## src/rtl/mem_arb_pkg.sv

```systemverilog
// Types and constants shared by the memory port arbiter and its slot buffers.
package mem_arb_pkg;

  typedef enum logic {
    ARB_IDLE,
    ARB_WAIT_RSP
  } arb_state_t;

  typedef enum logic {
    PORT_I = 1'b0,
    PORT_D = 1'b1
  } arb_port_e;

  localparam logic [31:0] TIMEOUT_DATA = 32'h0;

endpackage

```

## src/rtl/riscv32_common.sv

```systemverilog
// Shared request/response bundle types for the 32-bit memory interfaces.
package riscv32_common;

  typedef struct packed {
    logic        valid;
    logic        do_write;
    logic [31:0] addr;
    logic [31:0] wdata;
    logic [3:0]  wstrb;
  } req32;

  typedef struct packed {
    logic        valid;
    logic [31:0] addr;
    logic [31:0] data;
  } rsp32;

endpackage

```

## src/rtl/mem_arb_slot.sv

```systemverilog
// One-entry holding buffer for a single requester. A pulse arriving at an
// empty slot is presented straight away so it can be granted without delay.
module mem_arb_slot
  import riscv32_common::*;
(
  input  logic clk,
  input  logic reset_n,
  input  req32 req_i,
  input  logic issue_i,
  output logic full_o,
  output req32 entry_o,
  output logic drop_o
);

  logic full_q, full_d;
  req32 entry_q, entry_d;
  logic capture;

  assign full_o  = full_q | req_i.valid;
  assign entry_o = full_q ? entry_q : req_i;
  assign drop_o  = req_i.valid & full_q & ~issue_i;

  // Store the pulse unless it is granted straight through from an empty slot.
  assign capture = req_i.valid & (full_q ? issue_i : ~issue_i);

  always_comb begin
    full_d  = capture | (full_q & ~issue_i);
    entry_d = capture ? req_i : entry_q;
  end

  always_ff @(posedge clk or negedge reset_n) begin
    if (!reset_n) begin
      full_q  <= 1'b0;
      entry_q <= '0;
    end else begin
      full_q  <= full_d;
      entry_q <= entry_d;
    end
  end

endmodule

```

## src/rtl/mem_port_arbiter.sv

```systemverilog
// Shares one 32-bit memory port between the icache and dcache requesters.
// Build option ARB_ROUND_ROBIN_EN selects round-robin instead of fixed priority with a starvation limit.
module mem_port_arbiter
  import riscv32_common::*;
  import mem_arb_pkg::*;
#(
  parameter int unsigned STARVE_LIMIT   = 4,
  parameter int unsigned TIMEOUT_CYCLES = 1024
) (
  input  logic       clk,
  input  logic       reset_n,
  input  req32       icache_req,
  output rsp32       icache_rsp,
  input  req32       dcache_req,
  output rsp32       dcache_rsp,
  output req32       mem_req,
  input  rsp32       mem_rsp,
  output logic       busy,
  output logic [1:0] overflow_err,
  output logic       timeout_err
);

  localparam int unsigned TW = (TIMEOUT_CYCLES > 1) ? $clog2(TIMEOUT_CYCLES) : 1;
  localparam logic [TW-1:0] TIMEOUT_LAST = TW'(TIMEOUT_CYCLES - 1);

  logic      iFull, dFull, iDrop, dDrop;
  logic      issueI, issueD, grantValid;
  logic      rspMatch, timedOut;
  arb_port_e grantPort;
  req32      iEntry, dEntry, grantEntry;
  rsp32      rspOut;

  arb_state_t  state_q;
  arb_port_e   owner_q;
  logic [31:0] issuedAddr_q;
  logic [TW-1:0] timeoutCnt_q;
  req32        memReq_q;
  rsp32        iRsp_q, dRsp_q;
  logic [1:0]  overflow_q;
  logic        timeoutErr_q;

`ifdef ARB_ROUND_ROBIN_EN
  arb_port_e lastGrant_q;
`else
  localparam int unsigned SW = (STARVE_LIMIT > 0) ? $clog2(STARVE_LIMIT + 1) : 1;
  localparam logic [SW-1:0] STARVE_MAX = SW'(STARVE_LIMIT);
  logic [SW-1:0] starveCnt_q;
`endif

  mem_arb_slot u_slot_i (
    .clk     (clk),
    .reset_n (reset_n),
    .req_i   (icache_req),
    .issue_i (issueI),
    .full_o  (iFull),
    .entry_o (iEntry),
    .drop_o  (iDrop)
  );

  mem_arb_slot u_slot_d (
    .clk     (clk),
    .reset_n (reset_n),
    .req_i   (dcache_req),
    .issue_i (issueD),
    .full_o  (dFull),
    .entry_o (dEntry),
    .drop_o  (dDrop)
  );

  always_comb begin
    grantValid = 1'b0;
    grantPort  = PORT_D;
    if (state_q == ARB_IDLE) begin
      if (iFull && dFull) begin
        grantValid = 1'b1;
`ifdef ARB_ROUND_ROBIN_EN
        grantPort = (lastGrant_q == PORT_I) ? PORT_D : PORT_I;
`else
        grantPort = (starveCnt_q == STARVE_MAX) ? PORT_I : PORT_D;
`endif
      end else if (iFull) begin
        grantValid = 1'b1;
        grantPort  = PORT_I;
      end else if (dFull) begin
        grantValid = 1'b1;
        grantPort  = PORT_D;
      end
    end
  end

  assign issueI     = grantValid && (grantPort == PORT_I);
  assign issueD     = grantValid && (grantPort == PORT_D);
  assign grantEntry = (grantPort == PORT_I) ? iEntry : dEntry;

  assign rspMatch = (state_q == ARB_WAIT_RSP) && mem_rsp.valid && (mem_rsp.addr == issuedAddr_q);
  assign timedOut = (state_q == ARB_WAIT_RSP) && !rspMatch && (timeoutCnt_q == TIMEOUT_LAST);

  // An aborted transaction still answers its owner, echoing the address with zero data.
  always_comb begin
    rspOut = '0;
    if (rspMatch) begin
      rspOut = mem_rsp;
    end else begin
      rspOut.addr = issuedAddr_q;
      rspOut.data = TIMEOUT_DATA;
    end
    rspOut.valid = 1'b1;
  end

  always_ff @(posedge clk or negedge reset_n) begin
    if (!reset_n) begin
      state_q      <= ARB_IDLE;
      owner_q      <= PORT_I;
      issuedAddr_q <= '0;
      timeoutCnt_q <= '0;
      memReq_q     <= '0;
      iRsp_q       <= '0;
      dRsp_q       <= '0;
      overflow_q   <= '0;
      timeoutErr_q <= 1'b0;
`ifdef ARB_ROUND_ROBIN_EN
      lastGrant_q  <= PORT_I;
`else
      starveCnt_q  <= '0;
`endif
    end else begin
      memReq_q   <= '0;
      iRsp_q     <= '0;
      dRsp_q     <= '0;
      overflow_q <= overflow_q | {dDrop, iDrop};
      case (state_q)
        ARB_IDLE: begin
          if (grantValid) begin
            state_q        <= ARB_WAIT_RSP;
            memReq_q       <= grantEntry;
            memReq_q.valid <= 1'b1;
            owner_q        <= grantPort;
            issuedAddr_q   <= grantEntry.addr;
            timeoutCnt_q   <= '0;
`ifdef ARB_ROUND_ROBIN_EN
            lastGrant_q    <= grantPort;
`else
            if (grantPort == PORT_I) begin
              starveCnt_q <= '0;
            end else if (iFull && (starveCnt_q != STARVE_MAX)) begin
              starveCnt_q <= starveCnt_q + 1'b1;
            end
`endif
          end
        end
        ARB_WAIT_RSP: begin
          if (rspMatch || timedOut) begin
            state_q <= ARB_IDLE;
            if (owner_q == PORT_I) begin
              iRsp_q <= rspOut;
            end else begin
              dRsp_q <= rspOut;
            end
            if (timedOut) begin
              timeoutErr_q <= 1'b1;
            end
          end else begin
            timeoutCnt_q <= timeoutCnt_q + 1'b1;
          end
        end
        default: state_q <= ARB_IDLE;
      endcase
    end
  end

  assign mem_req      = memReq_q;
  assign icache_rsp   = iRsp_q;
  assign dcache_rsp   = dRsp_q;
  assign busy         = (state_q == ARB_WAIT_RSP);
  assign overflow_err = overflow_q;
  assign timeout_err  = timeoutErr_q;

endmodule
```

## config.mk

```make
export PLATFORM = ihp-sg13g2
export DESIGN_NAME = mem_port_arbiter
export DESIGN_NICKNAME = d
export VERILOG_FILES = /design/src/rtl/mem_arb_pkg.sv /design/src/rtl/riscv32_common.sv /design/src/rtl/mem_arb_slot.sv /design/src/rtl/mem_port_arbiter.sv
export SDC_FILE = /design/constraint.sdc
export NUM_CORES = 1
export LEC_CHECK = 0
export BUFFER_PORTS_ARGS = -buffer_cell sg13g2_buf_4
export CAP_MARGIN = 20
export CORE_UTILIZATION = 49
export CTS_BUF_LIST = sg13g2_buf_16
export DETAILED_ROUTE_END_ITERATION = 16
export MAX_ROUTING_LAYER = Metal4
export PLACE_DENSITY = 0.83
export RECOVER_POWER = 25
export SKIP_CTS_REPAIR_TIMING = 1
export SYNTH_ARGS = -nofsm -noshare
export SYNTH_HDL_FRONTEND = slang
export SYNTH_HIERARCHICAL = 1
export SYNTH_SLANG_ARGS = --single-unit
```

## constraint.sdc

```tcl
create_clock -name clk -period 2.6 [get_ports clk]
set_input_delay 0.26 -clock clk [delete_from_list [all_inputs] [get_ports clk]]
set_output_delay 0.26 -clock clk [all_outputs]
set_load 0.03 [all_outputs]
```

## Yosys cells after proc, flatten, opt, wreduce, memory -nomap -nowiden

Index checks and enable logic that the tools add are counted.

| word-level totals | value |
|---|---|
| register bits | 390 |
| input bits | 207 |
| output and inout port bits | 204 |
| logic and storage cells | 98 |

| operators by class | value |
|---|---|
| $add $sub $neg | 2 |
| equality and inequality tests | 7 |
| mux-type cells | 30 |
| bitwise gates (word level) | 17 |
| reductions and logical operators | 14 |

Operator list:

| kind | count |
|---|---|
| two-way mux 65 bit | 6 |
| two-way mux 69 bit | 3 |
| two-way mux 70 bit | 2 |
| two-way mux 64 bit | 1 |
| equality test 32 bit | 1 |
| two-way mux 10 bit | 2 |
| case mux 10 bit (2 select lines) | 1 |
| two-way mux 1 bit | 12 |
| adder 10 x 1 -> 10 bit (second input constant) | 1 |
| equality test 10 bit (second input constant) | 1 |
| bitwise AND 1 bit | 8 |
| logical AND 1 bit | 8 |
| two-way mux 3 bit | 2 |
| AND reduction 3 bit | 2 |
| != test 2 bit (second input constant) | 2 |
| inverter 1 bit | 4 |
| OR 1 bit | 4 |
| AND reduction 2 bit | 2 |
| adder 3 x 1 -> 3 bit (second input constant) | 1 |
| equality test 3 bit (second input constant) | 1 |
| != test 3 bit (second input constant) | 1 |
| != test 2 x 1 -> 1 bit (second input constant) | 1 |
| OR 2 bit | 1 |
| case mux 1 bit (2 select lines) | 1 |
| other kinds (2) | 2 |

## Depth between registers and ports, before layout

Gate-level depths: netlist of run 1.

| depth | value |
|---|---|
| depth in word-level cells | 10 |
| mapped depth | 15 |
| gate-level depth less buffers | 8 |

## Modules after synthesis

The synthesis of run 1 kept the hierarchy.

By module, submodules not included:

| module | instances | cells an instance | area each (um2) | seq. area each (um2) |
|---|---|---|---|---|
| mem_port_arbiter | 1 | 827 | 17713.9 | 12247.2 |
| mem_arb_slot | 2 | 234 | 6493.7 | 3478.2 |

## Worst setup path before layout of run 1

No wires, ideal clock.

| timing | value |
|---|---|
| path kind | reg-to-reg |
| start point | register u_slot_i.full_q |
| end point | register u_slot_d/entry_q[0] (netlist name) |
| library setup time | 122 ps |
| data arrival time | 1806 ps |
| required time | 2478 ps |
| setup slack | 672 ps |
| stages on the path, launching flop included | 16 |
| buffers on the path | 7 |
| clock period less this slack | 1928 ps |
| path through | dfrbpq_1 -> buf_2 -> buf_2 -> or2_1 -> nor2b_1 -> nand2_1 -> buf_4 -> inv_2 -> buf_2 -> buf_2 -> nor2_1 -> xnor2_1 -> nand2_1 -> buf_8 -> buf_16 -> mux2_1 |

| between the ends | value |
|---|---|
| longest elaborated chain between the ends | 8 |
| elaborated cells between the ends (all ways) | 12 |
| classes of those cells | mux (7); bitwise (3); reduce/logical (2) |

Ends and longest elaborated chain:

| item | RTL line | text |
|---|---|---|
| start: declaration | mem_arb_slot.sv:15 | `logic full_q, full_d;` |
| start signal: assignment | mem_arb_slot.sv:36 | `full_q <= full_d;` |
| OR 1 bit * | mem_arb_slot.sv:19 | `assign full_o = full_q \| req_i.valid;` |
| named net iFull | mem_port_arbiter.sv:26 | `logic iFull, dFull, iDrop, dDrop;` |
| two-way mux 1 bit or logical AND 1 bit (tied branches) | mem_port_arbiter.sv:81, mem_port_arbiter.sv:74 |  |
| two-way mux 1 bit | mem_port_arbiter.sv:74 | `if (iFull && dFull) begin` |
| two-way mux 1 bit | mem_port_arbiter.sv:73 | `if (state_q == ARB_IDLE) begin` |
| logical AND 1 bit * | mem_port_arbiter.sv:92 | `assign issueD = grantValid && (grantPort == PORT_D);` |
| named net issueD | mem_port_arbiter.sv:27 | `logic issueI, issueD, grantValid;` |
| inverter 1 bit | mem_arb_slot.sv:24 | `assign capture = req_i.valid & (full_q ? issue_i : ~issue_i);` |
| two-way mux 1 bit * | mem_arb_slot.sv:24 |  |
| bitwise AND 1 bit * | mem_arb_slot.sv:24 |  |
| end signal: assignment | mem_arb_slot.sv:37 | `entry_q <= entry_d;` |
| end: declaration | mem_arb_slot.sv:16 | `req32 entry_q, entry_d;` |

The timed path passes the listed nets; every way through them passes the cells marked *.
A chain may end at the register's enable or synchronous reset.

## Final worst setup path of run 1

| timing | value |
|---|---|
| start point | register u_slot_d.full_q |
| end point | register u_slot_d/entry_q[36] (netlist name) |

| between the ends | value |
|---|---|
| longest elaborated chain between the ends | 9 |
| elaborated cells between the ends (all ways) | 12 |
| classes of those cells | mux (7); bitwise (3); reduce/logical (2) |

Ends and longest elaborated chain:

| item | RTL line | text |
|---|---|---|
| start: declaration | mem_arb_slot.sv:15 |  |
| start signal: assignment | mem_arb_slot.sv:36 |  |
| OR 1 bit * | mem_arb_slot.sv:19 |  |
| named net dFull | mem_port_arbiter.sv:26 |  |
| two-way mux 1 bit | mem_port_arbiter.sv:84 | `end else if (dFull) begin` |
| two-way mux 1 bit | mem_port_arbiter.sv:81 | `end else if (iFull) begin` |
| two-way mux 1 bit | mem_port_arbiter.sv:74 |  |
| two-way mux 1 bit | mem_port_arbiter.sv:73 |  |
| logical AND 1 bit * | mem_port_arbiter.sv:92 |  |
| named net issueD | mem_port_arbiter.sv:27 |  |
| inverter 1 bit | mem_arb_slot.sv:24 |  |
| two-way mux 1 bit * | mem_arb_slot.sv:24 |  |
| bitwise AND 1 bit * | mem_arb_slot.sv:24 |  |

Marks and branches as above.

==> flow_summary_export.csv, run 1 <==
group,metric,value,unit
critical_path,crit_buf_inv,3,
critical_path,slowest_stage,"nand2_1",
power,power_switching_share,0.147,
global_route,track_usage,0.151,
floorplan,core_area,61200,sq um
clock_network,cts.sinks,390,
min_path,hp-class,"primary input to flip-flop",
logic_synthesis,synth.avg_cell_area,23.7,sq um
logic_synthesis,synth_fp_nets,1496,
sta,finalHoldViolCount,0,
clock_network,cts_buffers,58,
power,internal_power,12.4,mW
global_route,grt_max_degree,9,
floorplan,num_rows,65,
placement,place_congestion,0.678,
route,via_per_inst,6.27,
placement,dpl.hpwl,55400,um
cells_and_area,nets,2065,
clock_network,insertion_delay,0.28,ns
route,drc,0,
flow_run,max-cap-violations,0,
cells_and_area,antenna_cells,0,
sta,skew,0.00789,ns
route,postRouteAntennaNets,0,
placement,numPlacedInstances,1798,
power,power_density,370,nW/um^2
status,status,"complete, no violations",
critical_path,cp_cell_sequence,"or2_1 > o21ai_1 > nor2_1 > xnor2_1 > nand2_1 > buf_8 > buf_1 > buf_2 > mux2_1",
clock_network,clockRootBuffer,"buf_16",
logic_synthesis,synthCells,1289,
route,drt_iter0_drc,578,
logic_synthesis,yosysWarnings,5,
logic_synthesis,syn_area,30500,sq um
critical_path,critical_path.top_delay_family,"simple AND/OR/NAND/NOR gates",
global_route,grt.overflow.total,0,
placement,io_buffers,410,
power,leakage,1740,nW
route,wire_per_inst,37.1,um
clock_network,cts-htree-levels,3,
power,p_switching,2.14,mW
power,p_comb_frac,0.046,
sta,setup_viol,0,
critical_path,crit_type,"flip-flop to flip-flop",
global_route,antenna_found_initial,0,
global_route,grt_pass1_vias,12700,
cells_and_area,multi_input_area,10000,sq um
sta,relSlewSlack,0.851,
floorplan,die_h,285,um
route,drt_first_pass_iters,4,
sta,drv_slew,0,
clock_network,path_clk_slew,0.02,ns
sta,drv_fanout,0,
sta,rsz0062_at_grt,"no",
floorplan,die-width,285,um
sta,min_period,2.08,ns
critical_path,max_stage_delay,0.33,ns
power,peakVddDrop,4.83,mV
sta,fmax,481,MHz
cells_and_area,stdcell_count,1864,
cells_and_area,drive_gt1_frac,0.264,
clock_network,cts_tree,"built",
cells_and_area,num-fill-cells,2716,
power,finalPower,14.6,mW
power,p_clk_frac,0.373,
floorplan,dieArea,81000,sq um
global_route,grt_pass1_wl,101000,um
route,num_vias,11700,
sta,fin_crit_sh,0.800,
power,sequentialPowerShare,0.582,
critical_path,crit_arrival,2.24,ns
cells_and_area,syn_to_final_growth,28.8,%
sta,whs,0.134,ns
critical_path,worstPathRequired,2.76,ns
cells_and_area,seq_area,19100,sq um
floorplan,num_tap_cells,0,
sta,finalSetupTns,0,ns
cells_and_area,utilization,0.643,
clock_network,clock_path_buffers,3,
floorplan,start_util,0.499,
sta,worstMarginPinSlew,0.374,ns
critical_path,start_kind,"flip-flop",
floorplan,ios,411,
route,drt_wl_total,69100,um
critical_path,crit_path_end_kind,"flip-flop",
critical_path,cp_max_fo,8,
power by group through the flow:
stage	sequential, mW	combinational [mW]	clock (mW)
5_1_grt	8.50	0.719	5.65
3_3_place_gp	8.53	0.647	0
6_report	8.48	0.666	5.43
2_1_floorplan	8.51	0.310	0
4_1_cts	8.48	0.668	5.44
3_5_place_dp	8.54	0.662	0
per-stage QoR:
stage          setup WS, ns  cell area, sq um
3_5_place_dp          0.497             36400
4_1_cts               0.520             39400
5_1_grt               0.367             39400
6_report              0.520             39400
2_1_floorplan         0.685             30500
3_3_place_gp          0.604             36400
placed cells by master (no fill, tap or decap):
master and n:
buf_4 408, dfrbpq_1 390, mux2_1 276, buf_1 172, nand2_1 153, and2_1 136, a21oi_1 73, buf_16 65
a21o_1 35, xor2_1 26, nand3_1 21, nor2b_1 19, o21ai_1 18, nor2_1 10, nor3_1 8, nor4_1 7
inv_1 6, nand2b_1 5, or2_1 5, buf_2 5, nor4_2 4, nand4_1 4, a21oi_2 2, nor2_2 2
inv_2 2, and3_1 2, and4_1 2, xnor2_1 2, nor3_2 1, or3_1 1, or2_2 1, mux2_2 1
a22oi_1 1, buf_8 1
worst paths after layout:
kind,start,to,slack [ns],cells after the start
worst min register to register,timeout_err,timeout_err,0.30,1
min in group asynchronous,reset_n,u_slot_i/entry_q[65],0.38,1
worst min-delay path,mem_rsp[16],dcache_rsp[16],0.13,2
worst max register to register,u_slot_d/full_q,u_slot_d/entry_q[36],0.52,9
worst max-delay path,u_slot_d/full_q,u_slot_d/entry_q[36],0.52,9
max in group asynchronous,reset_n,dcache_rsp[12],1.11,6
flip-flops by register name (all words and copies together), names as in the netlist:
signal,flops
busy,1
dcache_rsp,65
icache_rsp,65
issuedAddr_q,32
mem_req,70
overflow_err,2
owner_q,1
starveCnt_q,3
timeoutCnt_q,10
timeout_err,1
u_slot_d/entry_q,69
u_slot_d/full_q,1
u_slot_i/entry_q,69
u_slot_i/full_q,1
area by class of cell:
class	instances	share of cell area
multi-input cells	815	0.254
inverters	7	0.00101
clock buffers	65	0.0749
clock inverters	1	0.000184
repair buffers	586	0.184
flip-flops and latches	390	0.486
worst register-to-register path, delay by kind of cell, from the launching register on:
kind                      cells  stage delay, ns
AOI/OAI and AO/OA             1            0.32
buffers and inverters         3            0.44
xor gates and xnor gates      1            0.10
muxes                         1            0.15
and+or+nand+nor               3            0.68
DFF                           1            0.26
per-layer routing:
metal   vias up  track usage  routed length [um]
Metal5        -            -                   0
Metal3      235        0.169               30100
Metal4        0      0.00535                1970
Metal2     5602        0.274               37100
Metal1     5848            -                   -
(Power assumes the default switching activity.)
==> inputs of run 2 (changes only) <==
==> constraint.sdc (replaced) <==
create_clock -name clk -period 2.01 [get_ports clk]
set_input_delay 0.201 -clock clk [delete_from_list [all_inputs] [get_ports clk]]
set_output_delay 0.201 -clock clk [all_outputs]
set_load 0.03 [all_outputs]
==> run 2 against run 1 <==
  * Worst hold slack lost 0.063 ns
  * Via count rose by 0.39%
  * Clock-buffer cell count unchanged
  * Clock skew shrank 0.00051 ns
  * Cell count increased by 0.70%
  * Critical path depth stayed put
  * Clock power rose by 29%
  * Total power up 29%
  * Utilization increased by 0.46 points
  * Largest power group unchanged
==> flow_summary_export.csv, run 2 (synthesis results as in run 1) <==
group,metric,value,unit
power,p_switching,2.75,mW
sta,worstMarginPinSlew,0.291,ns
power,leakage,1740,nW
route,drc,0,
sta,setup_viol,0,
critical_path,cp_max_fo,8,
sta,fin_crit_sh,0.901,
sta,finalHoldViolCount,0,
flow_run,max-cap-violations,0,
critical_path,worstPathRequired,2.15,ns
status,status,"complete, no violations",
cells_and_area,nets,2078,
power,internal_power,16.1,mW
placement,io_buffers,410,
sta,drv_slew,0,
power,p_comb_frac,0.046,
global_route,grt_pass1_vias,12600,
critical_path,crit_end,"mem_req[0]",
global_route,grt_pass1_wl,102000,um
route,wire_per_inst,36.8,um
sta,fmax,552,MHz
floorplan,core_area,61200,sq um
global_route,grt_max_degree,9,
clock_network,cts_tree,"built",
sta,worst_slack,0.199,ns
clock_network,cts_buffers,58,
cells_and_area,layout_commonest_cell,"buf_4",
power,power_switching_share,0.146,
cells_and_area,drive_gt1_frac,0.270,
cells_and_area,largest_reg_flops,70,
critical_path,rr_worst_depth,9,
cells_and_area,layout_common_cells,"buf_4, dfrbpq_1, mux2_1, buf_1, nand2_1",
sta,whs,0.0709,ns
floorplan,die_h,285,um
placement,place_congestion,0.682,
sta,relSlewSlack,0.884,
critical_path,start_kind,"flip-flop",
clock_network,path_clk_slew,0.02,ns
floorplan,start_util,0.499,
sta,drv_fanout,0,
route,postRouteAntennaNets,0,
clock_network,cts-htree-levels,3,
power,power_density,475,nW/um^2
global_route,antenna_found_initial,0,
critical_path,crit_type,"flip-flop to flip-flop",
clock_network,cts.sinks,390,
global_route,grt.overflow.total,0,
sta,finalSetupTns,0,ns
power,peakVddDrop,21.0,mV
clock_network,clock_path_buffers,3,
floorplan,ios,411,
cells_and_area,syn_to_final_growth,29.7,%
critical_path,crit_path_end_kind,"flip-flop",
sta,rsz0062_at_grt,"no",
floorplan,die-width,285,um
power,sequentialPowerShare,0.582,
clock_network,clockRootBuffer,"buf_16",
min_path,hold_depth,2,
min_path,hp-start,"mem_rsp[20]",
cells_and_area,antenna_cells,0,
global_route,track_usage,0.151,
floorplan,num_rows,65,
sta,skew,0.00738,ns
min_path,hp-class,"primary input to flip-flop",
critical_path,ff2ff_setup_slack,0.20,ns
critical_path,startpoint,"u_slot_i/full_q",
placement,place_ws,0.149,ns
floorplan,num_tap_cells,0,
route,drt_wl_total,69000,um
placement,dpl.hpwl,54700,um
critical_path,r2r_end,"mem_req[0]",
route,drt_iter0_drc,592,
route,drt_first_pass_iters,5,
clock_network,insertion_delay,0.28,ns
critical_path,crit_arrival,1.95,ns
power,p_clk_frac,0.372,
critical_path,r2r-start,"u_slot_i/full_q",
route,via_per_inst,6.25,
sta,min_period,1.81,ns
route,num_vias,11700,
floorplan,dieArea,81000,sq um
cells_and_area,utilization,0.647,
## run 2: changes by cell type in the layout (fill, tap and decap cells not counted), sizes merged
cell	previous run	this run
buf	651	664
## run 2: layout make-up
cell class                 count  area, sq um
fill                        2648        21600
sequential                   390        19100
multi-input combinational    815        10000
timing repair buffer         599         7520
clock buffer                  65         2950
inverter                       7         39.9
clock inverter                 1         7.26
## run 2: through the flow
| stage | std cells | total power, mW | cell area, sq um |
|---|---|---|---|
| 3_5_place_dp | 1811 | 11.9 | 36700 |
| 5_1_grt | 1877 | 19.2 | 39600 |
| 4_1_cts | 1877 | 18.9 | 39700 |
| 3_3_place_gp | 1811 | 11.9 | 36700 |
| 2_1_floorplan | 1289 | 11.4 | 30500 |
| 6_report | 1877 | 18.8 | 39600 |
## run 2: power groups by stage
stage	Combinational (mW)	Sequential (mW)	Clock, mW
floorplan	0.400	11.0	0
global route	0.929	11.0	7.32
detailed placement	0.852	11.0	0
CTS	0.864	11.0	7.03
finish	0.861	11.0	7.00
global placement	0.830	11.0	0
## run 2: worst min path at each step
stage                                  to  slack, ns
after floorplan           timeoutCnt_q[9]       0.26
after global placement    timeoutCnt_q[9]       0.28
after detailed placement      timeout_err       0.28
after CTS                  dcache_rsp[21]       0.03
after global routing       dcache_rsp[17]      0.008
final                      dcache_rsp[20]       0.07
## run 2: worst max-delay path, stage by stage (launching register included)
cell      delay, ns
dfrbpq_1       0.24
or2_1          0.14
nor2b_1        0.21
nand2_1        0.13
inv_2          0.08
buf_1          0.24
buf_1          0.23
buf_1          0.21
nand2_1        0.10
a21oi_1        0.09
## run 2: routing by layer
metal   GRT usage  vias up  routed length, um
Metal1          -     5877                  -
Metal2      0.275     5642              37100
Metal3      0.170      211              30600
Metal4    0.00297        0               1390
Metal5          -        -                  0
==> inputs of run 3 (changes only) <==
--- a/config.mk
+++ b/config.mk
@@ -7,11 +7,12 @@
 export LEC_CHECK = 0
 export BUFFER_PORTS_ARGS = -buffer_cell sg13g2_buf_4
 export CAP_MARGIN = 20
-export CORE_UTILIZATION = 49
+export CORE_UTILIZATION = 35
 export CTS_BUF_LIST = sg13g2_buf_16
+export CTS_CLUSTER_SIZE = 8
 export DETAILED_ROUTE_END_ITERATION = 16
 export MAX_ROUTING_LAYER = Metal4
-export PLACE_DENSITY = 0.83
+export PLACE_DENSITY = 0.64
 export RECOVER_POWER = 25
 export SKIP_CTS_REPAIR_TIMING = 1
 export SYNTH_ARGS = -nofsm -noshare
==> run 3 against run 2 <==
  * Utilization shrank 19 points
  * Critical path depth fell by 1
  * First-iteration DRC count down 0.51%
  * Register-to-register slack improved by 0.03 ns
  * Sequential share of layout area grew 0.12 points
  * Clock power about the same
  * Worst hold slack lost 0.0014 ns
  * Clock-buffer cell count unchanged
  * Largest power group unchanged
==> flow_summary_export.csv, run 3 (synthesis results as in run 1) <==
group,metric,value,unit
clock_network,path_clk_slew,0.02,ns
route,wire_per_inst,38.0,um
floorplan,num_tap_cells,0,
power,internal_power,16.1,mW
cells_and_area,layout_common_cells,"buf_4, dfrbpq_1, mux2_1, buf_1, nand2_1",
sta,worst_slack,0.229,ns
critical_path,crit_arrival,1.95,ns
floorplan,num_rows,77,
critical_path,critical_path.top_delay_family,"simple AND/OR/NAND/NOR gates",
cells_and_area,seq_area,19100,sq um
route,drc,0,
cells_and_area,drive_gt1_frac,0.269,
power,peakVddDrop,23.4,mV
critical_path,cp_max_fo,8,
sta,min_period,1.78,ns
sta,drv_fanout,0,
power,p_comb_frac,0.046,
route,dr_wl_metal4,1330,um
global_route,grt_pass1_vias,12500,
clock_network,cts_buffers,58,
global_route,antenna_found_initial,0,
power,finalPower,18.8,mW
critical_path,crit_buf_inv,2,
global_route,grt_pass1_wl,102000,um
clock_network,insertion_delay,0.29,ns
route,metal3_length,31800,um
floorplan,die-width,330,um
critical_path,slowest_stage,"or3_1",
sta,worstMarginPinSlew,0.420,ns
sta,rsz0062_at_grt,"no",
cells_and_area,multi_input_area,10000,sq um
clock_network,cts.sinks,390,
sta,whs,0.0695,ns
min_path,hp-class,"primary input to flip-flop",
sta,setup_viol,0,
critical_path,worstPathRequired,2.18,ns
critical_path,max_stage_delay,0.31,ns
sta,finalHoldViolCount,0,
floorplan,ios,411,
power,power_density,477,nW/um^2
placement,place_ws,0.180,ns
route,drt_first_pass_iters,4,
power,leakage,3230,nW
placement,io_buffers,410,
sta,skew,0.00720,ns
global_route,track_usage,0.115,
sta,fmax,562,MHz
route,drt_wl_total,71600,um
clock_network,clock_path_buffers,3,
cells_and_area,layout_commonest_cell,"buf_4",
cells_and_area,nets,2084,
sta,relSlewSlack,0.832,
cells_and_area,syn_to_final_growth,29.4,%
critical_path,ff2ff_setup_slack,0.23,ns
floorplan,core_area,85800,sq um
floorplan,die_h,330,um
global_route,grt_max_degree,9,
placement,dpl.hpwl,58300,um
critical_path,crit_type,"flip-flop to flip-flop",
route,num_vias,11300,
sta,fin_crit_sh,0.886,
floorplan,start_util,0.356,
route,drt-metal2-wl,38500,um
floorplan,dieArea,109000,sq um
clock_network,cts_tree,"built",
critical_path,critPathMostFrequentCell,"buf_1",
critical_path,crit_path_end_kind,"flip-flop",
sta,finalSetupTns,0,ns
global_route,grt.overflow.total,0,
power,p_clk_frac,0.373,
power,sequentialPowerShare,0.582,
critical_path,cp_cell_sequence,"xor2_1 > nor4_2 > nand4_1 > or3_1 > a21oi_2 > buf_1 > buf_1 > and2_1",
route,postRouteAntennaNets,0,
cells_and_area,num-fill-cells,4765,
power,p_switching,2.76,mW
clock_network,clockRootBuffer,"buf_16",
flow_run,max-cap-violations,0,
status,status,"complete, no violations",
cells_and_area,largest_reg_flops,70,
cells_and_area,antenna_cells,0,
placement,place_congestion,0.675,
route,drt_iter0_drc,589,
critical_path,start_kind,"flip-flop",
sta,drv_slew,0,
clock_network,cts-htree-levels,3,
power,power_switching_share,0.147,
route,via_per_inst,5.99,
[run 3: cell types whose count changed in the layout (fill, tap and decap cells not counted)]
| cell | previous run | this run |
|---|---|---|
| buf_4 | 413 | 414 |
| buf_8 | 10 | 0 |
| nand2_2 | 1 | 0 |
| nand2_1 | 152 | 153 |
| buf_1 | 172 | 176 |
| buf_2 | 4 | 15 |
[run 3: area by class of cell]
| cell class | instances | share of cell area |
|---|---|---|
| Multi-Input combinational cell | 815 | 0.253 |
| Inverter | 7 | 0.00101 |
| Sequential cell | 390 | 0.483 |
| Clock inverter | 1 | 0.000184 |
| Clock buffer | 65 | 0.0746 |
| Timing Repair Buffer | 605 | 0.188 |
[run 3: power groups by stage]
stage | sequential (mW) | combinational [mW] | clock (mW)
detailed placement | 11.0 | 0.867 | 0
finish | 11.0 | 0.863 | 7.02
CTS | 11.0 | 0.874 | 7.09
floorplan | 11.0 | 0.400 | 0
global route | 11.0 | 0.941 | 7.36
global placement | 11.0 | 0.855 | 0
[run 3: metal layers]
layer   share of wire  global-route usage
Metal2           0.54               0.206
Metal4          0.019             0.00128
Metal5              0                   -
Metal3           0.44               0.134
[run 3: stage by stage]
stage	util	cell area [sq um]	cells
floorplan	-	30500	1289
detailed placement	0.427	36600	1817
global route	0.461	39500	1883
finish	0.461	39500	1883
CTS	0.461	39600	1883
global placement	0.427	36600	1817
[run 3: final timing paths]
kind	start	to	cells past startpoint
max	issuedAddr_q[25]	icache_rsp[47]	8
min	mem_rsp[20]	dcache_rsp[20]	2
max reg2reg	issuedAddr_q[25]	icache_rsp[47]	8
min reg2reg	timeout_err	timeout_err	1
max in group asynchronous	reset_n	dcache_rsp[33]	4
min in group asynchronous	reset_n	u_slot_i/entry_q[47]	2
